## src/rtl/wb_master_port.sv

```systemverilog
// Wishbone classic single-transfer master: turns one internal command into one
// bus cycle, waits for the arbiter grant, and drops CYC after every transfer.
module wb_master_port #(
    parameter int MASTER_ID = 0,
    parameter int AW        = 32,
    parameter int DW        = 32,
    parameter int TIMEOUT   = 255
) (
    input  logic            CLK,
    input  logic            RST,
    input  logic            cmd_valid,
    output logic            cmd_ready,
    input  logic            cmd_we,
    input  logic [AW-1:0]   cmd_adr,
    input  logic [DW-1:0]   cmd_dat,
    input  logic [DW/8-1:0] cmd_sel,
    output logic            rsp_valid,
    output logic [DW-1:0]   rsp_dat,
    output logic            rsp_err,
    output logic            rsp_timeout,
    input  logic [1:0]      GNT_I,
    output logic            CYC_O,
    output logic            STB_O,
    output logic            WE_O,
    output logic [AW-1:0]   ADR_O,
    output logic [DW-1:0]   DAT_O,
    output logic [DW/8-1:0] SEL_O,
    input  logic [DW-1:0]   DAT_I,
    input  logic            ACK_I,
    input  logic            ERR_I
);

    localparam logic [1:0] IDLE     = 2'd0;
    localparam logic [1:0] WAIT_GNT = 2'd1;
    localparam logic [1:0] STROBE   = 2'd2;
    localparam logic [1:0] GAP      = 2'd3;

    localparam int             TW       = (TIMEOUT > 0) ? $clog2(TIMEOUT + 1) : 1;
    localparam int             T_LAST_I = (TIMEOUT > 0) ? TIMEOUT - 1 : 0;
    localparam logic [TW-1:0]  T_LAST   = T_LAST_I[TW-1:0];
    localparam logic [1:0]     MY_SLOT  = MASTER_ID[1:0];

    logic [1:0]      r_state;
    logic [1:0]      w_next;
    logic [TW-1:0]   r_timer;
    logic            r_cmd_ready;
    logic            r_rsp_valid;
    logic [DW-1:0]   r_rsp_dat;
    logic            r_rsp_err;
    logic            r_rsp_timeout;
    logic            r_cyc;
    logic            r_stb;
    logic            r_we;
    logic [AW-1:0]   r_adr;
    logic [DW-1:0]   r_dat;
    logic [DW/8-1:0] r_sel;

    logic w_owned;
    logic w_accept;
    logic w_err;
    logic w_ack;
    logic w_timeout;
    logic w_done;

    // Slave responses only count while we own the bus and are strobing; ERR beats ACK.
    assign w_owned   = (GNT_I == MY_SLOT);
    assign w_accept  = r_cmd_ready & cmd_valid;
    assign w_err     = w_owned & r_stb & ERR_I;
    assign w_ack     = w_owned & r_stb & ACK_I & ~ERR_I;
    assign w_timeout = (TIMEOUT > 0) && (r_state == STROBE) && !w_ack && !w_err
                       && (r_timer == T_LAST);
    assign w_done    = (r_state == STROBE) && (w_ack || w_err || w_timeout);

    always_comb begin
        w_next = r_state;
        case (r_state)
            IDLE:     if (w_accept) w_next = WAIT_GNT;
            WAIT_GNT: if (w_owned)  w_next = STROBE;
            STROBE:   if (w_done)   w_next = GAP;
            default:                w_next = IDLE;
        endcase
    end

    // NOTE: state registers use non-blocking assignments so every register samples pre-edge values.
    always_ff @(posedge CLK) begin
        if (RST) begin
            r_state       <= IDLE;
            r_timer       <= '0;
            r_cmd_ready   <= 1'b0;
            r_rsp_valid   <= 1'b0;
            r_rsp_dat     <= '0;
            r_rsp_err     <= 1'b0;
            r_rsp_timeout <= 1'b0;
            r_cyc         <= 1'b0;
            r_stb         <= 1'b0;
            r_we          <= 1'b0;
            r_adr         <= '0;
            r_dat         <= '0;
            r_sel         <= '0;
        end else begin
            r_state     <= w_next;
            r_cmd_ready <= (w_next == IDLE);
            r_rsp_valid <= w_done;

            if (w_accept) begin
                r_cyc <= 1'b1;
                r_we  <= cmd_we;
                r_adr <= cmd_adr;
                r_dat <= cmd_dat;
                r_sel <= cmd_sel;
            end

            if (r_state == WAIT_GNT && w_owned) begin
                r_stb   <= 1'b1;
                r_timer <= '0;
            end

            if (r_state == STROBE) begin
                if (r_timer != '1)
                    r_timer <= r_timer + 1'b1;
                if (w_done) begin
                    r_cyc         <= 1'b0;
                    r_stb         <= 1'b0;
                    r_rsp_err     <= w_err | w_timeout;
                    r_rsp_timeout <= w_timeout;
                    if (w_ack && !r_we)
                        r_rsp_dat <= DAT_I;
                end
            end
        end
    end

    assign cmd_ready   = r_cmd_ready;
    assign rsp_valid   = r_rsp_valid;
    assign rsp_dat     = r_rsp_dat;
    assign rsp_err     = r_rsp_err;
    assign rsp_timeout = r_rsp_timeout;
    assign CYC_O       = r_cyc;
    assign STB_O       = r_stb;
    assign WE_O        = r_we;
    assign ADR_O       = r_adr;
    assign DAT_O       = r_dat;
    assign SEL_O       = r_sel;

endmodule

```

## config.mk

```make
export PLATFORM = ihp-sg13g2
export DESIGN_NAME = wb_master_port
export DESIGN_NICKNAME = d
export VERILOG_FILES = /design/src/rtl/wb_master_port.sv
export SDC_FILE = /design/constraint.sdc
export NUM_CORES = 1
export LEC_CHECK = 0
export BUFFER_PORTS_ARGS = -buffer_cell sg13g2_buf_2
export CORE_MARGIN = 20
export CORE_UTILIZATION = 33
export DETAILED_ROUTE_END_ITERATION = 6
export PLACE_DENSITY = 0.57
export SLEW_MARGIN = 40
export SYNTH_ARGS = -nofsm -noshare
export SYNTH_HDL_FRONTEND = slang
export SYNTH_SLANG_ARGS = --single-unit
```

## constraint.sdc

```tcl
create_clock -name CLK -period 1.4 [get_ports CLK]
set_input_delay 0.14 -clock CLK [delete_from_list [all_inputs] [get_ports CLK]]
set_output_delay 0.14 -clock CLK [all_outputs]
set_load 0.1 [all_outputs]
```

==> summary.txt, run 1 <==
Power
  • Max VDD drop: around 7.7 mV
  • Power Density: a little under 700 mW/mm^2
  • P_leak: slightly above 900 nW

Global routing
  • GRT Metal4 Usage: less than 1%
  • First-pass GRT wire length: 36700 um
  • Largest net degree at the start of global routing: 17
  • Overall Global Routing Usage: around 7.4%
  • Vias in the first global route: 5243
  • Grt Metal2 use: about a fifth
  • Initial antenna violation count: 0
  • Metal3 Usage GRT: between 10% and 20%
  • Gr busiest metal: Metal2
  • Grt ovf: 0

Die
  • N_taps: 0
  • Io pins: between 200 and 250
  • Die width: 211 um
  • Starting Density: around 34%
  • Core Box Area: about 0.028 mm^2
  • Die ar.: roughly 0.044 mm^2
  • Die Height: 211 um
  • Cell Rows: 44

STA
  • Fin crit share: roughly 87%
  • Final setup viols: 0
  • Max Slew Vio Count: 0
  • RSZ-0062 raised after global routing: no
  • Setup TNS: 0 ns
  • Max-fanout violation count: 1
  • Final Hold Vio Count: 0
  • Worst Skew: between 0.005 and 0.006 ns
  • Max-slew headroom: approximately nine tenths
  • Period minus WS final: around 1.2 ns
  • Fmax achieved: 822 MHz
  • Slew @ Worst Pin: approximately 0.27 ns
  • Worst Setup Slack, final: between 0.15 and 0.2 ns

Run
  • Maximum capacitance violations: 0

Worst setup path
  • CP delay by family, top: simple AND/OR/NAND/NOR gates
  • Worst path slowest cell: dfrbpq_1
  • Critical path's largest stage delay: 0.22 ns
  • Reg2Reg Capture Point: rsp_dat[15]
  • Max FO, Critical Path: 8
  • Data arrival, critical path: 1.46 ns
  • Crit path launch: r_state[1]
  • Crit path depth: 6
  • Critical path class: reg2reg
  • Crit start category: flop
  • Reg-to-reg slack, setup: between 0.15 and 0.2 ns
  • CP endpoint kind: flop
  • Critical Path, Cell by Cell: nor2b_2, nand4_1, nor2_2, buf_8, buf_2, mux2_1
  • Crit path capture: rsp_dat[15]
  • Worst r2r src: r_state[1]
  • CP bufs+invs: 2
  • Worst R2R Path Depth: 6
  • Worst path required time: around 1.7 ns

Route
  • Total wire length: ~25000 um
  • Vias per cell: 4.82
  • Drt first pass iters: 4
  • Drt wl/cell: ~24 um
  • Vias: 4967
  • DRC: 0
  • Antenna Nets Post-Route: 0
  • DR iter-0 viols: 199

CTS
  • CTS Sinks: 117
  • H-tree Lvls: 5
  • Clock Tree Root: buf_8
  • CTS Buf Count: 49
  • CTS tree: done
  • Clk buf depth: 3
  • Clock latency on the worst-skew pair: roughly 0.37 ns
  • Clock slew at reported path FFs: 0.02 ns
  • Post_cts resized: 0

Yosys
  • Syn Std Cell Area: about 0.0096 mm^2
  • Share of the synthesized area in the top cell type: about three fifths
  • Top cells by area, synth: dfrbpq_1 60%, nand2_1 11%, a21oi_1 7.5%
  • Seq/Total Area, Yosys: about three fifths
  • Gate Count Post-Synth: 542
  • Avg Cell Area, Syn: about 18 um^2
  • YS warnings: 1
  • Synthesis-stage register bit count: 117
  • Leading area contributor after synthesis: dfrbpq_1
  • Synth cell types: 24

Place
  • GPL Wtd Cong: 0.548
  • Setup WS pre-CTS: between 0.07 and 0.08 ns
  • IO Port Bufs: around 210
  • HPWL Detailed: about 19000 um

Hold path
  • Worst hold path class: in2reg

Run status
  • Result of the run: finished with violations
  • Failing checks: fanout limit

Cells and area
  • Most frequent cells in the layout: 222 x buf_2, 145 x nand2_1, 117 x dfrbpq_1, 117 x tiehi, 79 x a21oi_1
  • Layout cell share with drive strength beyond 1: roughly 27%
  • Syn-to-layout area delta: 59.7%
  • Ant diodes: 0
  • Commonest non-fill, non-tap cell in the layout: buf_2
  • Final nets: approximately 1100
## routing by layer
layer,vias to the layer above,routed length [um]
Metal1,2710,-
Metal4,0,418
Metal2,2201,14600
Metal3,56,9550
Metal5,-,0
## layout make-up
cell class	instances	area (um^2)
Fill cell	1603	13000
Sequential cell	117	5730
Timing Repair Buffer	353	3690
Multi-Input combinational cell	375	3470
Clock buffer	49	1500
Tie cell	117	849
Clock inverter	11	59.9
Inverter	9	49.0
## flip-flops by register name (all words and copies together), names as in the netlist
register	cells
rsp_timeout	1
cmd_ready	1
r_timer	8
r_state	2
ADR_O	32
rsp_err	1
WE_O	1
rsp_valid	1
rsp_dat	32
CYC_O	1
DAT_O	32
STB_O	1
SEL_O	4
## worst min-delay path by stage
stage / start / to / cells after the start
finish: DAT_I[6] / rsp_dat[6] / 3
global route: DAT_I[15] / rsp_dat[15] / 3
CTS: DAT_I[24] / rsp_dat[24] / 3
detailed placement: rsp_err / rsp_err / 2
global placement: rsp_err / rsp_err / 2
floorplan: cmd_adr[0] / ADR_O[0] / 2
## logic make-up after synthesis
group                  Yosys count  share of synthesized area, %
AOI/OAI and AO/OA               87                          8.29
buffers and inverters           49                          4.23
DFF                            117                          59.6
muxes                           35                          6.61
other                            1                        0.0755
and+or+nand+nor                253                          21.2
## stage by stage
step | area (um^2) | hold slack, ns | instances | utilization [%] | total power, mW
3_3_place_gp | 12500 | 0.280 | 893 | 44.2 | 5.55
2_1_floorplan | 10500 | 0.246 | 658 | - | 5.29
5_1_grt | 15400 | 0.00877 | 1031 | 54.2 | 10.7
3_5_place_dp | 12500 | 0.281 | 894 | 44.2 | 5.55
4_1_cts | 15300 | 0.000173 | 1029 | 54.1 | 10.4
6_report | 15400 | 0.0364 | 1031 | 54.2 | 10.4
## power breakdown
group	switching, mW	internal, mW
sequential	0.0332	4.67
clock	1.33	3.40
combinational	0.618	0.337
total	1.98	8.41
## synthesized netlist by cell type
| library cell | number |
|---|---|
| a221oi_1 | 1 |
| or4_1 | 1 |
| nor2_1 | 10 |
| nor2_2 | 1 |
| buf_8 | 4 |
| tiehi | 1 |
| nand2b_1 | 4 |
| nor3_1 | 9 |
| nand2_1 | 145 |
| mux2_1 | 35 |
| nand4_1 | 3 |
| nand3b_1 | 1 |
| buf_2 | 1 |
| buf_1 | 35 |
| o21ai_1 | 6 |
| inv_1 | 9 |
| or2_1 | 4 |
| a21oi_1 | 79 |
| nand3_1 | 2 |
| nor2b_2 | 1 |
| a22oi_1 | 1 |
| nor2b_1 | 68 |
| and2_1 | 4 |
| dfrbpq_1 | 117 |
## what timing repair did
| item | in CTS | in global routing |
|---|---|---|
| endpoints found under the setup margin | 0 | 24 |
| hold buffers | 75 | 0 |
| setup buffers | 0 | 2 |
| endpoints found under the hold margin | 75 | 0 |
## worst register-to-register path, stage delays in order, from the launching register on
cell      delay [ns]
dfrbpq_1        0.22
nor2b_2         0.14
nand4_1         0.21
nor2_2          0.11
buf_8           0.10
buf_2           0.14
mux2_1          0.18
Power figures use the tool's default switching activity.
==> inputs of run 2 (changes only) <==
--- a/config.mk
+++ b/config.mk
@@ -10,6 +10,7 @@
 export CORE_UTILIZATION = 33
 export DETAILED_ROUTE_END_ITERATION = 6
 export PLACE_DENSITY = 0.57
+export RECOVER_POWER = 50
 export SLEW_MARGIN = 40
 export SYNTH_ARGS = -nofsm -noshare
 export SYNTH_HDL_FRONTEND = slang
==> run 2 against run 1 <==
- the run still ends with fanout limit unresolved
- wire length shrank 0.66%
- final cell count is the same
- sequential cell count is the same
- sequential share of layout area grew 0.43 points
- non-clock buffer count is the same
- maximum frequency grew 0.96%
- core utilization shrank 0.61 points
- combinational power shrank 2.5%
- power shrank 0.30%
- critical endpoint is now rsp_dat[12]
- largest cell class unchanged
==> summary.txt, run 2 (same netlist as run 1, synthesis figures left out) <==
CTS
  • CTS Buf Count: 49 (unchanged)
  • Clock slew at reported path FFs: 0.02 ns (about the same)
  • CTS tree: done
  • Clock Tree Root: buf_8
  • CTS Sinks: 117 (unchanged)
  • H-tree Lvls: 5 (unchanged)
  • Clk buf depth: 3 (unchanged)
  • Clock latency on the worst-skew pair: 0.36 ns (about the same)

Power
  • Power Density: 682 mW/mm^2 (+0.84%)
  • Total power: 10.4 mW (-0.30%)
  • P_leak: 917 nW (-0.54%)
  • Max VDD drop: 6.10 mV (-21%)

STA
  • Max-fanout violation count: 1 (unchanged)
  • Worst Setup Slack, final: 0.195 ns (+0.0116 ns)
  • Worst Skew: 0.00518 ns (+0.000113 ns)
  • Final Hold Vio Count: 0 (unchanged)
  • Final setup viols: 0 (unchanged)
  • Max Slew Vio Count: 0 (unchanged)
  • RSZ-0062 raised after global routing: no
  • Fin crit share: 86.1% (-0.83 points)
  • Max-slew headroom: 81.3% (-8.0 points)
  • Fmax achieved: 830 MHz (+0.96%)
  • Slew @ Worst Pin: 0.470 ns (+0.200 ns)
  • Setup TNS: 0 ns (unchanged)
  • Period minus WS final: 1.21 ns (-0.0116 ns)
  • Worst Hold Slack: 0.0369 ns (+0.000476 ns)

Cells and area
  • Final nets: 1130 (unchanged)
  • Ant diodes: 0 (unchanged)
  • Most frequent cells in the layout: 145 x nand2_1, 145 x buf_1, 130 x buf_2
  • Fin cells: 1031 (unchanged)
  • Syn-to-layout area delta: 57.9%
  • Layout cell share with drive strength beyond 1: 17.8% (-9.0 points)
  • Fillcell total: 1664 (+3.8%)
  • Layout Utilization: 53.6% (-0.61 points)
  • Design area: 0.0152 mm^2 (-1.1%)

Place
  • Placed insts: 894 (unchanged)
  • GPL Wtd Cong: 0.548 (unchanged)
  • Setup WS pre-CTS: 0.0765 ns (unchanged)
  • HPWL Detailed: 18500 um (unchanged)
  • Placed Instance Area: 0.0125 mm^2 (unchanged)
  • IO Port Bufs: 214 (unchanged)

Route
  • Drt first pass iters: 4 (unchanged)
  • DRC: 0 (unchanged)
  • Vias: 4963 (-0.081%)
  • Vias per cell: 4.81 (about the same)
  • Drt wl/cell: 23.7 um (-0.66%)
  • Total wire length: 24400 um (-0.66%)
  • DR iter-0 viols: 205 (+3.0%)
  • Antenna Nets Post-Route: 0 (unchanged)

Die
  • Die Height: 211 um (unchanged)
  • Io pins: 215 (unchanged)
  • Core Box Area: 0.0283 mm^2 (unchanged)
  • Die ar.: 0.0444 mm^2 (unchanged)
  • Die width: 211 um (unchanged)
  • Starting Density: 33.9% (unchanged)
  • N_taps: 0 (unchanged)
  • Cell Rows: 44 (unchanged)

Worst setup path
  • CP bufs+invs: 2 (unchanged)
  • Worst path slowest cell: dfrbpq_1
  • Critical path's largest stage delay: 0.22 ns (about the same)
  • Max FO, Critical Path: 8 (unchanged)
  • Critical Path, Cell by Cell: nor2b_2, nand4_1, nor2_2, buf_8, buf_2, mux2_1
  • Data arrival, critical path: 1.45 ns (about the same)
  • CP delay by family, top: simple AND/OR/NAND/NOR gates
  • Critical path class: reg2reg
  • CP endpoint kind: flop
  • Crit start category: flop
  • Worst path required time: 1.65 ns (about the same)

Global routing
  • Vias in the first global route: 5243 (unchanged)
  • Overall Global Routing Usage: 7.37% (unchanged)
  • Largest net degree at the start of global routing: 17 (unchanged)
  • Initial antenna violation count: 0 (unchanged)
  • First-pass GRT wire length: 36700 um (unchanged)
  • Grt ovf: 0 (unchanged)

Run status
  • Result of the run: finished with violations
  • Failing checks: fanout limit

Run
  • Maximum capacitance violations: 0 (unchanged)

Hold path
  • Worst hold path class: in2reg
-- run 2: worst min-delay path, stage by stage --
cell and delay, ns:
buf_2 0.05, nor2b_1 0.06, mux2_1 0.10
-- run 2: timing repair --
action,CTS,global route
setup endpoints to repair,0,24
setup buffers,0,2
resized for setup,0,0
endpoints found under the hold margin,75,0
hold buffers,75,0
-- run 2: path summary, 6_finish.rpt --
kind | start | endpoint | slack [ns] | cells after the start
worst max register to register | r_state[1] | rsp_dat[12] | 0.19 | 6
worst min-delay path | DAT_I[6] | rsp_dat[6] | 0.04 | 3
worst min register to register | rsp_err | rsp_err | 0.29 | 2
worst max-delay path | r_state[1] | rsp_dat[12] | 0.19 | 6
-- run 2: area by class of cell --
type                            instances  area (um^2)  share of cell area [%]
Clock buffer                           49         1500                    9.91
Clock inverter                         11         59.9                   0.394
Inverter                                9         49.0                   0.323
Multi-Input combinational cell        375         3470                    22.8
Sequential cell                       117         5730                    37.8
Tie cell                              117          849                    5.59
Timing Repair Buffer                  353         3520                    23.2
-- run 2: report_power, final --
group / switching [mW] / total, mW / internal [mW]
clock: 1.33 / 4.73 / 3.40
combinational: 0.616 / 0.932 / 0.316
sequential: 0.0318 / 4.70 / 4.67
total: 1.97 / 10.4 / 8.38
-- run 2: per-layer routing --
metal   GRT usage (%)  wire, um
Metal2           19.9     14400
Metal4          0.259       531
Metal3           10.4      9500
Metal5              0         0
==> inputs of run 3 (changes only) <==
--- a/config.mk
+++ b/config.mk
@@ -9,7 +9,7 @@
 export CORE_MARGIN = 20
 export CORE_UTILIZATION = 33
 export DETAILED_ROUTE_END_ITERATION = 6
-export PLACE_DENSITY = 0.57
+export PLACE_DENSITY = 0.68
 export RECOVER_POWER = 50
 export SLEW_MARGIN = 40
 export SYNTH_ARGS = -nofsm -noshare
==> run 3 against run 2 <==
- hold slack worse by 0.015 ns
- the run still ends with fanout limit unresolved
- cell area fell by 1.1%
- sequential cell count unchanged
- non-clock buffer count shrank 12
- sequential share of layout area up 0.42 points
- register-to-register slack lost 0.08 ns
- first-iteration DRC count is 20% higher
- critical path depth fell by 1
- clock skew grew 0.00060 ns
- maximum frequency decreased by 6.4%
- highest routed layer unchanged
- die area unchanged
- critical path type unchanged
==> summary.txt, run 3 (same netlist as run 1, synthesis figures left out) <==
Run status
  • Result of the run: finished with violations
  • Failing checks: fanout limit

Worst setup path
  • Data arrival, critical path: 1.53 ns (+0.08 ns)
  • Worst path required time: 1.64 ns (about the same)
  • Max FO, Critical Path: 8 (unchanged)
  • Crit start category: flop
  • Critical path class: reg2reg
  • CP endpoint kind: flop

STA
  • Period minus WS final: 1.29 ns (+0.0831 ns)
  • Final Hold Vio Count: 0 (unchanged)
  • Max-slew headroom: 80.9% (-0.37 points)
  • Final setup viols: 0 (unchanged)
  • Fmax achieved: 776 MHz (-6.4%)
  • Worst Skew: 0.00578 ns (+0.000603 ns)
  • Slew @ Worst Pin: 0.479 ns (+0.00938 ns)
  • Max-fanout violation count: 1 (unchanged)
  • Max Slew Vio Count: 0 (unchanged)
  • Worst Setup Slack, final: 0.112 ns (-0.0831 ns)
  • Setup TNS: 0 ns (unchanged)
  • Fin crit share: 92.0% (+5.9 points)
  • RSZ-0062 raised after global routing: no

Place
  • GPL Wtd Cong: 0.557 (+1.6%)
  • Placed Instance Area: 0.0125 mm^2 (-0.19%)
  • HPWL Detailed: 19200 um (+3.4%)
  • Setup WS pre-CTS: 0.107 ns (+0.0301 ns)
  • IO Port Bufs: 214 (unchanged)

CTS
  • CTS tree: done
  • Post-CTS setup buffers: 0 (unchanged)
  • CTS Buf Count: 49 (unchanged)
  • CTS Sinks: 117 (unchanged)
  • Clock latency on the worst-skew pair: 0.36 ns (about the same)
  • Cts hold-fix bufs: 69 (-8.0%)
  • Clk buf depth: 3 (unchanged)
  • Post_cts resized: 0 (unchanged)
  • H-tree Lvls: 5 (unchanged)
  • Clock slew at reported path FFs: 0.02 ns (about the same)
  • Clock Tree Root: buf_8

Die
  • Cell Rows: 44 (unchanged)
  • Starting Density: 33.9% (unchanged)
  • Die width: 211 um (unchanged)
  • Die ar.: 0.0444 mm^2 (unchanged)
  • Io pins: 215 (unchanged)
  • N_taps: 0 (unchanged)
  • Die Height: 211 um (unchanged)
  • Core Box Area: 0.0283 mm^2 (unchanged)

Global routing
  • Overall Global Routing Usage: 7.85% (+0.48 points)
  • Initial antenna violation count: 0 (unchanged)
  • Grt ovf: 0 (unchanged)
  • Vias in the first global route: 5195 (-0.92%)
  • First-pass GRT wire length: 39100 um (+6.4%)
  • Largest net degree at the start of global routing: 17 (unchanged)

Cells and area
  • Layout Utilization: 53.0% (-0.58 points)
  • Design area: 0.0150 mm^2 (-1.1%)
  • Ant diodes: 0 (unchanged)
  • Final nets: 1118 (-1.1%)
  • Layout cell share with drive strength beyond 1: 18.1% (+0.21 points)
  • Syn-to-layout area delta: 56.2%
  • Most frequent cells in the layout: 145 x nand2_1, 139 x buf_1, 131 x buf_2
  • Commonest non-fill, non-tap cell in the layout: nand2_1

Power
  • Max VDD drop: 17.6 mV (+190%)
  • Total power: 10.4 mW (+0.16%)
  • P_leak: 935 nW (+2.0%)
  • Power Density: 691 mW/mm^2 (+1.3%)

Route
  • Antenna Nets Post-Route: 0 (unchanged)
  • Vias per cell: 4.92 (+2.3%)
  • Drt wl/cell: 25.1 um (+6.3%)
  • Drt first pass iters: 4 (unchanged)
  • Total wire length: 25600 um (+5.0%)
  • Vias: 5018 (+1.1%)
  • DRC: 0 (unchanged)
  • DR iter-0 viols: 245 (+20%)

Hold path
  • Worst hold path class: in2reg

Run
  • Maximum capacitance violations: 0 (unchanged)
-- run 3: changes by cell type in the layout (fill, tap and decap cells not counted) --
cell / previous run / this run
buf_1: 145 / 139
buf_4: 1 / 2
buf_2: 130 / 131
buf_8: 35 / 33
dlygate4sd3_1: 75 / 69
-- run 3: through the flow --
stage,std cells,hold slack [ns]
after floorplan,658,0.246
after global placement,890,0.279
after detailed placement,890,0.288
after CTS,1019,0.00802
after global routing,1019,0.00871
final,1019,0.0214
-- run 3: metal layers --
layer / vias to the layer above / GRT usage, % / wire length, um
Metal1: 2688 / - / -
Metal2: 2254 / 22.0 / 15500
Metal3: 76 / 10.4 / 9520
Metal4: 0 / 0.378 / 603
Metal5: - / 0 / 0
-- run 3: area by class of cell --
class / instances / area, um^2
Fill cell: 1619 / 13300
Tie cell: 117 / 849
Timing Repair Buffer: 341 / 3350
Inverter: 9 / 49.0
Sequential cell: 117 / 5730
Multi-Input combinational cell: 375 / 3470
Clock inverter: 11 / 59.9
Clock buffer: 49 / 1500
-- run 3: power breakdown --
group          internal (mW)  switching, mW
Clock                   3.40           1.35
Combinational          0.305          0.620
Sequential              4.67         0.0350
-- run 3: worst max-delay path, stage by stage, from the launching register on --
cell and delay, ns:
dfrbpq_1 0.21, nor2b_2 0.13, nand4_1 0.21, nor2_2 0.21, buf_2 0.20, mux2_1 0.19
-- run 3: worst paths after layout --
check | startpoint | cells after the start | slack [ns] | to
hold / removal | RST | 2 | 0.02 | rsp_timeout
setup / recovery | r_state[1] | 5 | 0.11 | rsp_dat[22]
setup reg to reg | r_state[1] | 5 | 0.11 | rsp_dat[22]
hold reg to reg | DAT_O[3] | 2 | 0.29 | DAT_O[3]
